[config.mk]
export PLATFORM = asap7
export DESIGN_NAME = inv_shift_row_byte_sub
export DESIGN_NICKNAME = d
export VERILOG_FILES = /design/src/rtl/inv_shift_row_byte_sub.sv
export SDC_FILE = /design/constraint.sdc
export NUM_CORES = 1
export LEC_CHECK = 0
export BUFFER_PORTS_ARGS = -buffer_cell BUFx2_ASAP7_75t_R
export CAP_MARGIN = 15
export CELL_PAD_IN_SITES_DETAIL_PLACEMENT = 1
export CELL_PAD_IN_SITES_GLOBAL_PLACEMENT = 1
export CORE_MARGIN = 3
export CORE_UTILIZATION = 30
export CORNER = TC
export DETAILED_ROUTE_END_ITERATION = 16
export MAX_ROUTING_LAYER = M5
export PLACE_DENSITY_LB_ADDON = 0.1
export REMOVE_ABC_BUFFERS = 1
export SLEW_MARGIN = 20
export SYNTH_ARGS = -nofsm -noshare
export SYNTH_HDL_FRONTEND = slang
export SYNTH_SLANG_ARGS = --single-unit
[constraint.sdc]
# times in ps, capacitances in fF
create_clock -name ap_clk -period 300 [get_ports ap_clk]
set_input_delay 30 -clock ap_clk [delete_from_list [all_inputs] [get_ports ap_clk]]
set_output_delay 30 -clock ap_clk [all_outputs]
set_load 1 [all_outputs]
[src/rtl/inv_shift_row_byte_sub.sv]
// AES decrypt inverse ShiftRows + inverse SubBytes, applied in place on the shared statemt memory.
// Optional build macro AES_INVSB_RANGE_CHECK_EN adds a sticky range_err flag for nonzero upper read bits.
module inv_shift_row_byte_sub (
`ifdef AES_INVSB_RANGE_CHECK_EN
    output logic        range_err,
`endif
    input  logic        ap_clk,
    input  logic        ap_rst_n,
    input  logic        ap_start,
    output logic        ap_done,
    output logic        ap_idle,
    output logic        ap_ready,
    output logic [4:0]  statemt_address0,
    output logic        statemt_ce0,
    output logic        statemt_we0,
    output logic [31:0] statemt_d0,
    input  logic [31:0] statemt_q0,
    output logic [4:0]  statemt_address1,
    output logic        statemt_ce1,
    output logic        statemt_we1,
    output logic [31:0] statemt_d1,
    input  logic [31:0] statemt_q1,
    output logic [7:0]  invSbox_address0,
    output logic        invSbox_ce0,
    input  logic [7:0]  invSbox_q0,
    output logic [7:0]  invSbox_address1,
    output logic        invSbox_ce1,
    input  logic [7:0]  invSbox_q1
);

    typedef enum logic [1:0] {S_IDLE, S_RD, S_LK, S_DONE} state_t;

    state_t      state, state_nxt;
    logic [3:0]  k, k_nxt;
    logic [3:0]  km1;
    logic [7:0]  state_buf [16];
    logic        unused_bits;

    // Source byte for output o: row r = o[1:0] rotated right by r, so column becomes (c - r) mod 4.
    function automatic logic [3:0] src_idx(input logic [3:0] o);
        logic [1:0] col;
        col = o[3:2] - o[1:0];
        return {col, o[1:0]};
    endfunction

    assign km1         = k - 4'd1;
    assign ap_idle     = (state == S_IDLE) && !ap_start;
    assign unused_bits = ^{statemt_q0[31:8], statemt_q1[31:8], km1[3]};

    always_ff @(posedge ap_clk or negedge ap_rst_n) begin
        if (!ap_rst_n) begin
            state <= S_IDLE;
            k     <= 4'd0;
        end else begin
            state <= state_nxt;
            k     <= k_nxt;
        end
    end

    always_comb begin
        state_nxt        = state;
        k_nxt            = k;
        ap_done          = 1'b0;
        ap_ready         = 1'b0;
        statemt_address0 = 5'd0;
        statemt_address1 = 5'd0;
        statemt_ce0      = 1'b0;
        statemt_ce1      = 1'b0;
        statemt_we0      = 1'b0;
        statemt_we1      = 1'b0;
        statemt_d0       = 32'd0;
        statemt_d1       = 32'd0;
        invSbox_address0 = 8'd0;
        invSbox_address1 = 8'd0;
        invSbox_ce0      = 1'b0;
        invSbox_ce1      = 1'b0;
        case (state)
            S_IDLE: begin
                if (ap_start) begin
                    state_nxt = S_RD;
                    k_nxt     = 4'd0;
                end
            end
            S_RD: begin
                if (!k[3]) begin
                    statemt_ce0      = 1'b1;
                    statemt_ce1      = 1'b1;
                    statemt_address0 = {1'b0, k[2:0], 1'b0};
                    statemt_address1 = {1'b0, k[2:0], 1'b1};
                end
                if (k == 4'd8) begin
                    state_nxt = S_LK;
                    k_nxt     = 4'd0;
                end else begin
                    k_nxt = k + 4'd1;
                end
            end
            S_LK: begin
                // ROM lookup for pair k overlaps the write-back of pair k-1.
                if (!k[3]) begin
                    invSbox_ce0      = 1'b1;
                    invSbox_ce1      = 1'b1;
                    invSbox_address0 = state_buf[src_idx({k[2:0], 1'b0})];
                    invSbox_address1 = state_buf[src_idx({k[2:0], 1'b1})];
                end
                if (k != 4'd0) begin
                    statemt_ce0      = 1'b1;
                    statemt_ce1      = 1'b1;
                    statemt_we0      = 1'b1;
                    statemt_we1      = 1'b1;
                    statemt_address0 = {1'b0, km1[2:0], 1'b0};
                    statemt_address1 = {1'b0, km1[2:0], 1'b1};
                    statemt_d0       = {24'd0, invSbox_q0};
                    statemt_d1       = {24'd0, invSbox_q1};
                end
                if (k == 4'd8) begin
                    state_nxt = S_DONE;
                    k_nxt     = 4'd0;
                end else begin
                    k_nxt = k + 4'd1;
                end
            end
            S_DONE: begin
                ap_done   = 1'b1;
                ap_ready  = 1'b1;
                state_nxt = S_IDLE;
                k_nxt     = 4'd0;
            end
            default: begin
                state_nxt = S_IDLE;
                k_nxt     = 4'd0;
            end
        endcase
    end

    // Buffer contents are don't-care after reset, so it carries no reset.
    always_ff @(posedge ap_clk) begin
        if (state == S_RD && k != 4'd0) begin
            state_buf[{km1[2:0], 1'b0}] <= statemt_q0[7:0];
            state_buf[{km1[2:0], 1'b1}] <= statemt_q1[7:0];
        end
    end

`ifdef AES_INVSB_RANGE_CHECK_EN
    always_ff @(posedge ap_clk or negedge ap_rst_n) begin
        if (!ap_rst_n) begin
            range_err <= 1'b0;
        end else if (state == S_IDLE && ap_start) begin
            range_err <= 1'b0;
        end else if (state == S_RD && k != 4'd0 &&
                     ((|statemt_q0[31:8]) || (|statemt_q1[31:8]))) begin
            range_err <= 1'b1;
        end
    end
`endif

endmodule

==> results.yml, run 1 <==
run_status:
  outcome: "complete, but fails checks"
  violations: "negative setup slack"
sta:
  period_needed_ps: 362
  period_share_pct: 121
  relSlewSlack_pct: 80.6
  worst_slew_pin_slew_ps: 62.0
  slew_viol_final: 0
  setup_viol: 45
  clock_skew_ps: 5.64
  clock.fmax_mhz: 2770
  hold_viol: 0
  holdWs_ps: 5.04
  setup_ws_ps: -61.5
  rsz0062_at_grt: "true"
synthesis:
  yosysSeqAreaShare_pct: 39.0
  synth_top_area_share_pct: 36.7
  syn_inst: 791
  synth.distinct_cells: 37
  synth.cell_area_um2: 102
  synth_comb_area_leader: "compound AO/OA/AOI/OAI gates"
  async_flop_share_pct: 4.48
  netlist_top_cells_count: "DFFHQNx1 (128), NAND2x1 (112), BUFx2 (91)"
  synth-xor-area-share_pct: 0.631
  synth-simple-area-share_pct: 21.9
  synthAdderAreaFrac_pct: 0
  synth_warnings: 1
  synth-compound-area-share_pct: 26.7
  post-synth-top-count-cell: "DFFHQNx1"
  yosysTopAreaCell: "DFFHQNx1"
  ys.flop_type: "DFFHQNx1"
  synth_area_leaders: "DFFHQNx1 (37%), NAND2x1 (9.6%), OA21x2 (8.7%), BUFx2 (6.5%), AO21x1 (5.5%)"
  synth-seq-cells: 134
  avgSynthCellArea_um2: 0.128
clock_network:
  htreeDepth: 4
  clk_latency_ps: 85
  cts_inserted_buffers: 17
  cts_root_buf: "BUFx4"
  cts_max_path_buffers: 2
  path_clk_slew_ps: 16
  tritoncts: "built"
  clkSinkCount: 134
cells_and_area:
  final.fill_count: 1927
  final_layout_size_suffix_gt1_share_pct: 43.8
  diodes: 0
  finish.instance_area_um2: 124
  fin_nets: 1025
  area_growth_pct: 22.2
global_routing:
  grt_pass1_vias: 7051
  grt_overflow: 0
  grt_max_degree: 34
  grt_pass1_wl_um: 4380
  grtUsageTotal_pct: 7.77
place:
  port_buffers: 82
  dp_hpwl_um: 2060
  dpl-instance-area_um2: 110
  gp_congestion: 0.556
  post-place-ws_ps: 0.200
critical_path:
  startpoint_type: "flop"
  critPathRequiredTime_ps: 270
  reg2reg_from: "k[1]"
  r2r_slack_ps: 9
  endpoint_kind: "output port"
  worstSetupPathType: "reg -> out"
  ff2ff_path_depth: 8
  rr_endpoint: "state_buf[7][6]"
  cp.arrival_ps: 332
  worst-path-max-fanout: 5
hold_path:
  hold_depth: 4
  min_to: "state_buf[0][6]"
  hp-start: "statemt_q0[6]"
  hp-class: "in -> reg"
routing:
  routed_via_density: 6.72
  dr.pass1.iters: 4
  m4_wirelength_um: 243
  vias: 7311
  drcViolationCount: 0
  detail_route.wirelength_um: 3040
  wl_m2_um: 1360
  wl_per_cell_um: 2.79
  antenna_left: 0
  dr_wl_m3_um: 1360
  drtIter0Drc: 103
power_and_ir_drop:
  ir_worst_vdd_v: 0.00660
  leakagePower_nw: 116
  p_switching_mw: 1.34
  p_int_mw: 2.40
  swShare_pct: 35.8
  pwr-share-comb_pct: 52.8
  seqPwrFrac_pct: 32.5
  clkPwrFrac_pct: 14.7
  p_per_area_nw_per_um2: 30100
job:
  maxCapViolations: 0
die:
  placementRows: 67
  io_pins: 182
  fp.dieArea_um2: 595
  initial_core_util_pct: 30.6
  die_y_um: 24.4
  die_w_um: 24.4
  core_um2: 332
-- area by class of cell --
type | count | area [um^2] | share of cell area (%)
sequential | 134 | 39.6 | 31.9
tie | 57 | 2.49 | 2.01
timing repair buffer | 199 | 20.0 | 16.1
clock buffer | 26 | 4.87 | 3.92
multi-input combinational | 498 | 51.3 | 41.3
tap | 134 | 3.91 | 3.15
clock inverter | 5 | 0.365 | 0.294
inverter | 35 | 1.68 | 1.35
-- worst max-delay path by stage --
| stage | startpoint | end | slack (ps) | depth (start not counted) |
|---|---|---|---|---|
| after global routing | k[2] | invSbox_address1[0] | -78 | 8 |
| after floorplan | k[0] | state_buf[10][0] | -303 | 4 |
| after global placement | k[1] | invSbox_address0[2] | -1 | 5 |
| final | k[2] | invSbox_address1[0] | -62 | 8 |
| after detailed placement | k[1] | state_buf[2][1] | 0.2 | 4 |
| after CTS | k[0] | invSbox_address1[5] | -66 | 7 |
-- repair_timing --
item                                    in CTS  in global routing
setup buffers                               17                  3
hold buffers                                38                  0
gates resized for setup                     30                 82
gates cloned                                 4                  2
endpoints found under the setup margin      52                 98
endpoints found under the hold margin      136                  0
pin swaps                                   10                 21
-- layer usage --
metal,global-route usage (%),up-vias,share of wire (%)
M1,-,2864,-
M2,14.2,4119,45
M3,11.2,275,45
M4,2.28,53,8.0
M5,1.37,0,2.4
M6,-,0,0
M7,-,-,0
-- critical path: stages (launching register included) --
cell	delay, ps
DFFASRHQNx1	60
BUFx6f	26
BUFx12f	21
BUFx6f	18
OR3x1	25
OA211x2	36
AO31x2	23
AOI21x1	12
BUFx3	21
-- state kept, by name, summed over array words and instances, names as in the netlist --
name       cells
k              4
state          2
state_buf    128
-- power by group through the flow --
stage	registers (mW)	logic [mW]	clock network, mW
after floorplan	1.31	1.30	0
after global placement	1.24	1.79	0
after detailed placement	1.24	1.81	0
after CTS	1.21	1.94	0.557
after global routing	1.23	2.08	0.575
final	1.21	1.97	0.548
-- cells in the final DEF (no fill, tap or decap), types with 7 or more instances in the layout --
cell	count
OAI21x1	12
OR3x1	44
AO21x1	64
OA211x2	34
BUFx10	18
OAI22x1	11
DFFHQNx1	128
INVx1	29
AND2x4	16
BUFx3	55
AO32x1	7
BUFx6f	50
INVx3	7
AO31x2	8
NOR2x1	40
NAND2x1	109
BUFx2	88
AND2x2	16
AOI21x1	16
OA21x2	87
TIELOx1	51
-- metrics by stage --
stage | TNS, ps | utilization (%) | power (mW) | std cells
2_1_floorplan | -32293 | - | 2.61 | 724
3_3_place_gp | -1.08 | 33.0 | 3.03 | 994
5_1_grt | -2915 | 37.4 | 3.88 | 1088
4_1_cts | -2437 | 36.4 | 3.71 | 1084
3_5_place_dp | 0 | 33.0 | 3.05 | 994
6_report | -2182 | 37.4 | 3.73 | 1088
-- kinds of logic after synthesis --
group | after synthesis
AOI/OAI and AO/OA | 245
xor gates and xnor gates | 4
buffers and inverters | 157
DFF | 134
other | 2
and+or+nand+nor | 249
Power figures use the tool's default switching activity.
==> inputs of run 2 (changes only) <==
--- a/config.mk
+++ b/config.mk
@@ -12,6 +12,7 @@
 export CORE_MARGIN = 3
 export CORE_UTILIZATION = 30
 export CORNER = TC
+export CTS_BUF_LIST = BUFx4_ASAP7_75t_R
 export DETAILED_ROUTE_END_ITERATION = 16
 export MAX_ROUTING_LAYER = M5
 export PLACE_DENSITY_LB_ADDON = 0.1
==> run 2 against run 1 <==
The run still ends with negative setup slack unresolved. Die area stayed put. Power is 6.4% lower. Critical endpoint unchanged. Maximum frequency is 2.0% higher. Worst hold slack better by 0.27 ps. Non-clock buffer count is 6 lower. Critical path depth stayed put. Clock skew is 0.61 ps higher. First-iteration DRC count is 11% higher. Routed wire length is 3.0% lower. Largest power group unchanged. Setup slack better by 7.1 ps. Combinational power hardly changed. Sequential share of layout area is 1.4 points higher. Critical path type unchanged.
==> results.yml, run 2 (synthesis results as in run 1) <==
run_status:
  outcome: "complete, but fails checks"
  violations: "negative setup slack"
cells_and_area:
  largest_register_ffs: 128
  area_growth_pct: 17.2
  mostFrequentLayoutCell: "DFFHQNx1"
  diodes: 0
  mostFrequentLayoutCells: "DFFHQNx1 (128), NAND2x1 (110), BUFx2 (104), OA21x2 (87), AO21x1 (64)"
  final_layout_size_suffix_gt1_share_pct: 43.2
  final.fill_count: 1953
  fin_nets: 1019
critical_path:
  worstSetupPathType: "reg -> out"
  reg2reg_from: "k[0]"
  ff2ff_path_depth: 8
  crit_start: "k[2]"
  rr_endpoint: "state_buf[7][6]"
  endpoint_kind: "output port"
  critPathRequiredTime_ps: 270
  r2r_slack_ps: 10
  startpoint_type: "flop"
  crit_end: "invSbox_address1[0]"
  worst-path-max-fanout: 5
  cp.arrival_ps: 324
clock_network:
  tritoncts: "built"
  cts_inserted_buffers: 17
  cts_max_path_buffers: 2
  clk_latency_ps: 76
  clkSinkCount: 134
  path_clk_slew_ps: 25
  cts_root_buf: "BUFx4"
  htreeDepth: 4
routing:
  dr.pass1.iters: 4
  dr_wl_m3_um: 1290
  wl_per_cell_um: 2.72
  m4_wirelength_um: 237
  drtIter0Drc: 114
  wl_m2_um: 1360
  vias: 7263
  detail_route.wirelength_um: 2950
  drcViolationCount: 0
  routed_via_density: 6.71
  antenna_left: 0
place:
  post-place-ws_ps: 0.200
  port_buffers: 82
  dp_hpwl_um: 2060
  gp_congestion: 0.556
sta:
  clock.fmax_mhz: 2820
  hold_viol: 0
  relSlewSlack_pct: 80.9
  period_share_pct: 118
  period_needed_ps: 354
  setup_viol: 43
  setup_ws_ps: -54.4
  slew_viol_final: 0
  rsz0062_at_grt: "true"
  worst_slew_pin_slew_ps: 61.2
  clock_skew_ps: 6.25
  holdWs_ps: 5.31
die:
  io_pins: 182
  die_w_um: 24.4
  placementRows: 67
  initial_core_util_pct: 30.6
  core_um2: 332
  die_y_um: 24.4
  fp.dieArea_um2: 595
power_and_ir_drop:
  leakagePower_nw: 104
  p_total_mw: 3.49
  p_per_area_nw_per_um2: 29300
  ir_worst_vdd_v: 0.00586
global_routing:
  grt_max_degree: 34
  grt_overflow: 0
  grtUsageTotal_pct: 7.64
  grt_pass1_vias: 7054
  grt_pass1_wl_um: 4320
hold_path:
  hp-class: "in -> reg"
job:
  maxCapViolations: 0
-- run 2: cell count changes in the layout (fill, tap and decap cells not counted), moves of 16 or more --
| cell | change |
|---|---|
| BUFx6f | -21 |
| BUFx10 | -17 |
| BUFx2 | +16 |
| AND2x2 | +16 |
| AND2x4 | -16 |
| BUFx4 | +17 |
-- run 2: where the power goes --
group | leakage [nW] | switching (mW) | internal, mW
logic | 70.3 | 0.932 | 1.04
registers | 30.3 | 0.182 | 1.02
clock network | 2.99 | 0.198 | 0.121
total | 104 | 1.31 | 2.18
-- run 2: worst min path at each step --
stage	startpoint	end	slack [ps]	cells past startpoint
3_5_place_dp	ap_rst_n	k[2]	29	1
3_3_place_gp	ap_rst_n	k[2]	30	1
4_1_cts	ap_start	k[3]	0.1	4
5_1_grt	statemt_q1[4]	state_buf[9][4]	0.04	3
6_report	statemt_q0[1]	state_buf[0][1]	5	3
2_1_floorplan	ap_rst_n	k[0]	9	0
-- run 2: critical path, cell delays in order, from the launching register on --
cell and delay, ps:
DFFASRHQNx1 63, BUFx6f 25, BUFx12f 21, BUFx12f 17, OR3x1 25, OA211x2 36, AO31x2 23, AOI21x1 12
BUFx3 21
-- run 2: what timing repair did --
| item | in CTS | in global routing |
|---|---|---|
| endpoints found under the hold margin | 125 | 11 |
| endpoints found under the setup margin | 56 | 65 |
| hold buffers | 29 | 6 |
| resized for setup | 40 | 14 |
| pin swaps | 14 | 5 |
| cloned | 4 | 0 |
| setup buffers | 17 | 1 |
-- run 2: through the flow --
step           util, %  cell area [um^2]  TNS (ps)  instances
2_1_floorplan        -              93.7    -32293        724
3_3_place_gp      33.0               110     -1.08        994
3_5_place_dp      33.0               110         0        994
4_1_cts           35.5               118     -2234       1075
5_1_grt           35.8               119     -2780       1082
6_report          35.8               119     -2045       1082
-- run 2: area by class of cell --
type,count,area (um^2),share of cell area (%)
tie cells,57,2.49,2.09
repair buffers,193,18.4,15.5
clock buffers,18,1.84,1.54
well taps,134,3.91,3.28
multi-input cells,498,50.3,42.2
inverters,35,1.69,1.42
clock inverters,13,0.860,0.723
flip-flops and latches,134,39.6,33.3
-- run 2: routing by layer --
layer  vias up  share of wire [%]  global-route usage (%)
M2        4090                 46                    14.1
M1        2852                  -                       -
M7           -                  0                       -
M5           0                2.3                    1.23
M6           0                  0                       -
M4          49                8.0                    2.28
M3         272                 44                    11.0
==> inputs of run 3 (changes only) <==
--- a/config.mk
+++ b/config.mk
@@ -9,13 +9,14 @@
 export CAP_MARGIN = 15
 export CELL_PAD_IN_SITES_DETAIL_PLACEMENT = 1
 export CELL_PAD_IN_SITES_GLOBAL_PLACEMENT = 1
+export CORE_ASPECT_RATIO = 1.75
 export CORE_MARGIN = 3
 export CORE_UTILIZATION = 30
 export CORNER = TC
 export CTS_BUF_LIST = BUFx4_ASAP7_75t_R
 export DETAILED_ROUTE_END_ITERATION = 16
 export MAX_ROUTING_LAYER = M5
-export PLACE_DENSITY_LB_ADDON = 0.1
+export PLACE_DENSITY = 0.73
 export REMOVE_ABC_BUFFERS = 1
 export SLEW_MARGIN = 20
 export SYNTH_ARGS = -nofsm -noshare
==> run 3 against run 2 <==
Setup slack worse by 8.1 ps. Global-route usage down 0.86 points. Critical path type unchanged. Cell count increased by 4.4%. Non-clock buffer count is 3 higher. The run still ends with negative setup slack unresolved. Maximum frequency fell by 2.2%. Routed wire length is 6.4% lower. Via count shrank 0.83%. Utilization grew 0.78 points. Power increased by 0.33%.
==> results.yml, run 3 (synthesis results as in run 1) <==
run_status:
  outcome: "complete, but fails checks"
  violations: "negative setup slack"
die:
  die_y_um: 30.3
  core_um2: 333
  placementRows: 89
  die_w_um: 19.9
  io_pins: 182
  initial_core_util_pct: 30.5
  fp.dieArea_um2: 604
cells_and_area:
  largest_register_ffs: 128
  fin_nets: 1022
  instances_no_fill: 1130
  mostFrequentLayoutCell: "DFFHQNx1"
  diodes: 0
  final_layout_size_suffix_gt1_share_pct: 43.7
  mostFrequentLayoutCells: "DFFHQNx1 (128), NAND2x1 (110), OA21x2 (87), BUFx2 (79)"
  area_growth_pct: 20.2
critical_path:
  crit_slowest_cell: "DFFASRHQNx1"
  cp.arrival_ps: 333
  worstSetupPathType: "reg -> out"
  startpoint_type: "flop"
  crit_buf_inv: 3
  max_stage_delay_ps: 80
  endpoint_kind: "output port"
  path_cells: "BUFx6f > BUFx12f > OR3x1 > OA211x2 > AO31x2 > AOI21x1 > BUFx3"
  r2r_slack_ps: -5
  path_delay_family: "flip-flops"
  critPathRequiredTime_ps: 270
  worst-path-max-fanout: 6
place:
  dp_hpwl_um: 1910
  placed_cells: 1031
  port_buffers: 82
  post-place-ws_ps: 10.5
  gp_congestion: 0.563
sta:
  relSlewSlack_pct: 71.5
  period_needed_ps: 363
  hold_viol: 0
  worst_slew_pin_slew_ps: 91.3
  clock_skew_ps: 4.93
  slew_viol_final: 0
  rsz0062_at_grt: "true"
  period_share_pct: 121
  holdWs_ps: 4.33
  setup_ws_ps: -62.5
  clock.fmax_mhz: 2760
  setup_viol: 50
routing:
  drcViolationCount: 0
  drtIter0Drc: 176
  detail_route.wirelength_um: 2760
  m4_wirelength_um: 258
  wl_per_cell_um: 2.44
  routed_via_density: 6.37
  vias: 7203
  antenna_left: 0
  dr.pass1.iters: 4
  wl_m2_um: 1090
  dr_wl_m3_um: 1360
global_routing:
  grt_max_degree: 34
  grt_pass1_wl_um: 3960
  grtUsageTotal_pct: 6.78
  grt_pass1_vias: 6786
  grt_overflow: 0
clock_network:
  clk_latency_ps: 75
  cts_inserted_buffers: 17
  cts_root_buf: "BUFx4"
  path_clk_slew_ps: 24
  clkSinkCount: 134
  htreeDepth: 4
  tritoncts: "built"
  cts_max_path_buffers: 2
job:
  maxCapViolations: 0
hold_path:
  hp-class: "in -> reg"
power_and_ir_drop:
  p_total_mw: 3.50
  p_per_area_nw_per_um2: 28700
  ir_worst_vdd_v: 0.00646
  leakagePower_nw: 109
## run 3: per-layer routing
| layer | share of wire, % | GRT usage [%] | up-vias |
|---|---|---|---|
| M7 | 0 | - | - |
| M6 | 0 | - | 0 |
| M5 | 1.7 | 1.23 | 0 |
| M4 | 9.4 | 2.36 | 37 |
| M3 | 49 | 10.7 | 325 |
| M2 | 39 | 10.9 | 3982 |
| M1 | - | - | 2859 |
## run 3: where the power goes
part | internal [mW] | switching, mW
clock network | 0.121 | 0.194
logic | 1.05 | 0.927
registers | 1.02 | 0.185
total | 2.20 | 1.31
## run 3: metrics by stage
stage               setup TNS [ps]  utilization (%)  area [um^2]
global placement                 0             33.1          110
floorplan                   -32293                -         93.7
detailed placement               0             33.1          110
finish                       -2255             36.6          122
CTS                          -2283             35.3          118
global route                 -2864             36.6          122
## run 3: worst register-to-register path: stages, from the launching register on
cell,delay [ps]
DFFASRHQNx1,80
BUFx6f,35
BUFx3,26
BUFx12f,20
NOR2x2,14
AND4x2,43
BUFx6f,24
BUFx3,25
NOR2x1,11
AO21x1,23
## run 3: final timing paths
check | from | endpoint | cells after the start
worst max-delay path | k[0] | invSbox_address1[1] | 7
worst min-delay path | statemt_q1[4] | state_buf[9][4] | 3
worst max register to register | k[0] | state_buf[1][0] | 9
worst min register to register | state_buf[10][0] | state_buf[10][0] | 2
max in group asynchronous | ap_rst_n | k[1] | 5
min in group asynchronous | ap_rst_n | k[3] | 5
## run 3: area by class of cell
cell class,instances,area (um^2)
multi-input combinational,498,50.7
clock buffer,18,1.84
tie,57,2.49
sequential,134,39.6
fill,1979,211
timing repair buffer,196,19.8
clock inverter,14,0.904
tap,178,5.19
inverter,35,1.69
## run 3: timing repair
action,CTS,global route
pin swaps,12,22
cloned,6,4
endpoints found under the hold margin,127,22
setup buffers,11,14
hold buffers,27,6
resized for setup,40,76
endpoints found under the setup margin,46,50
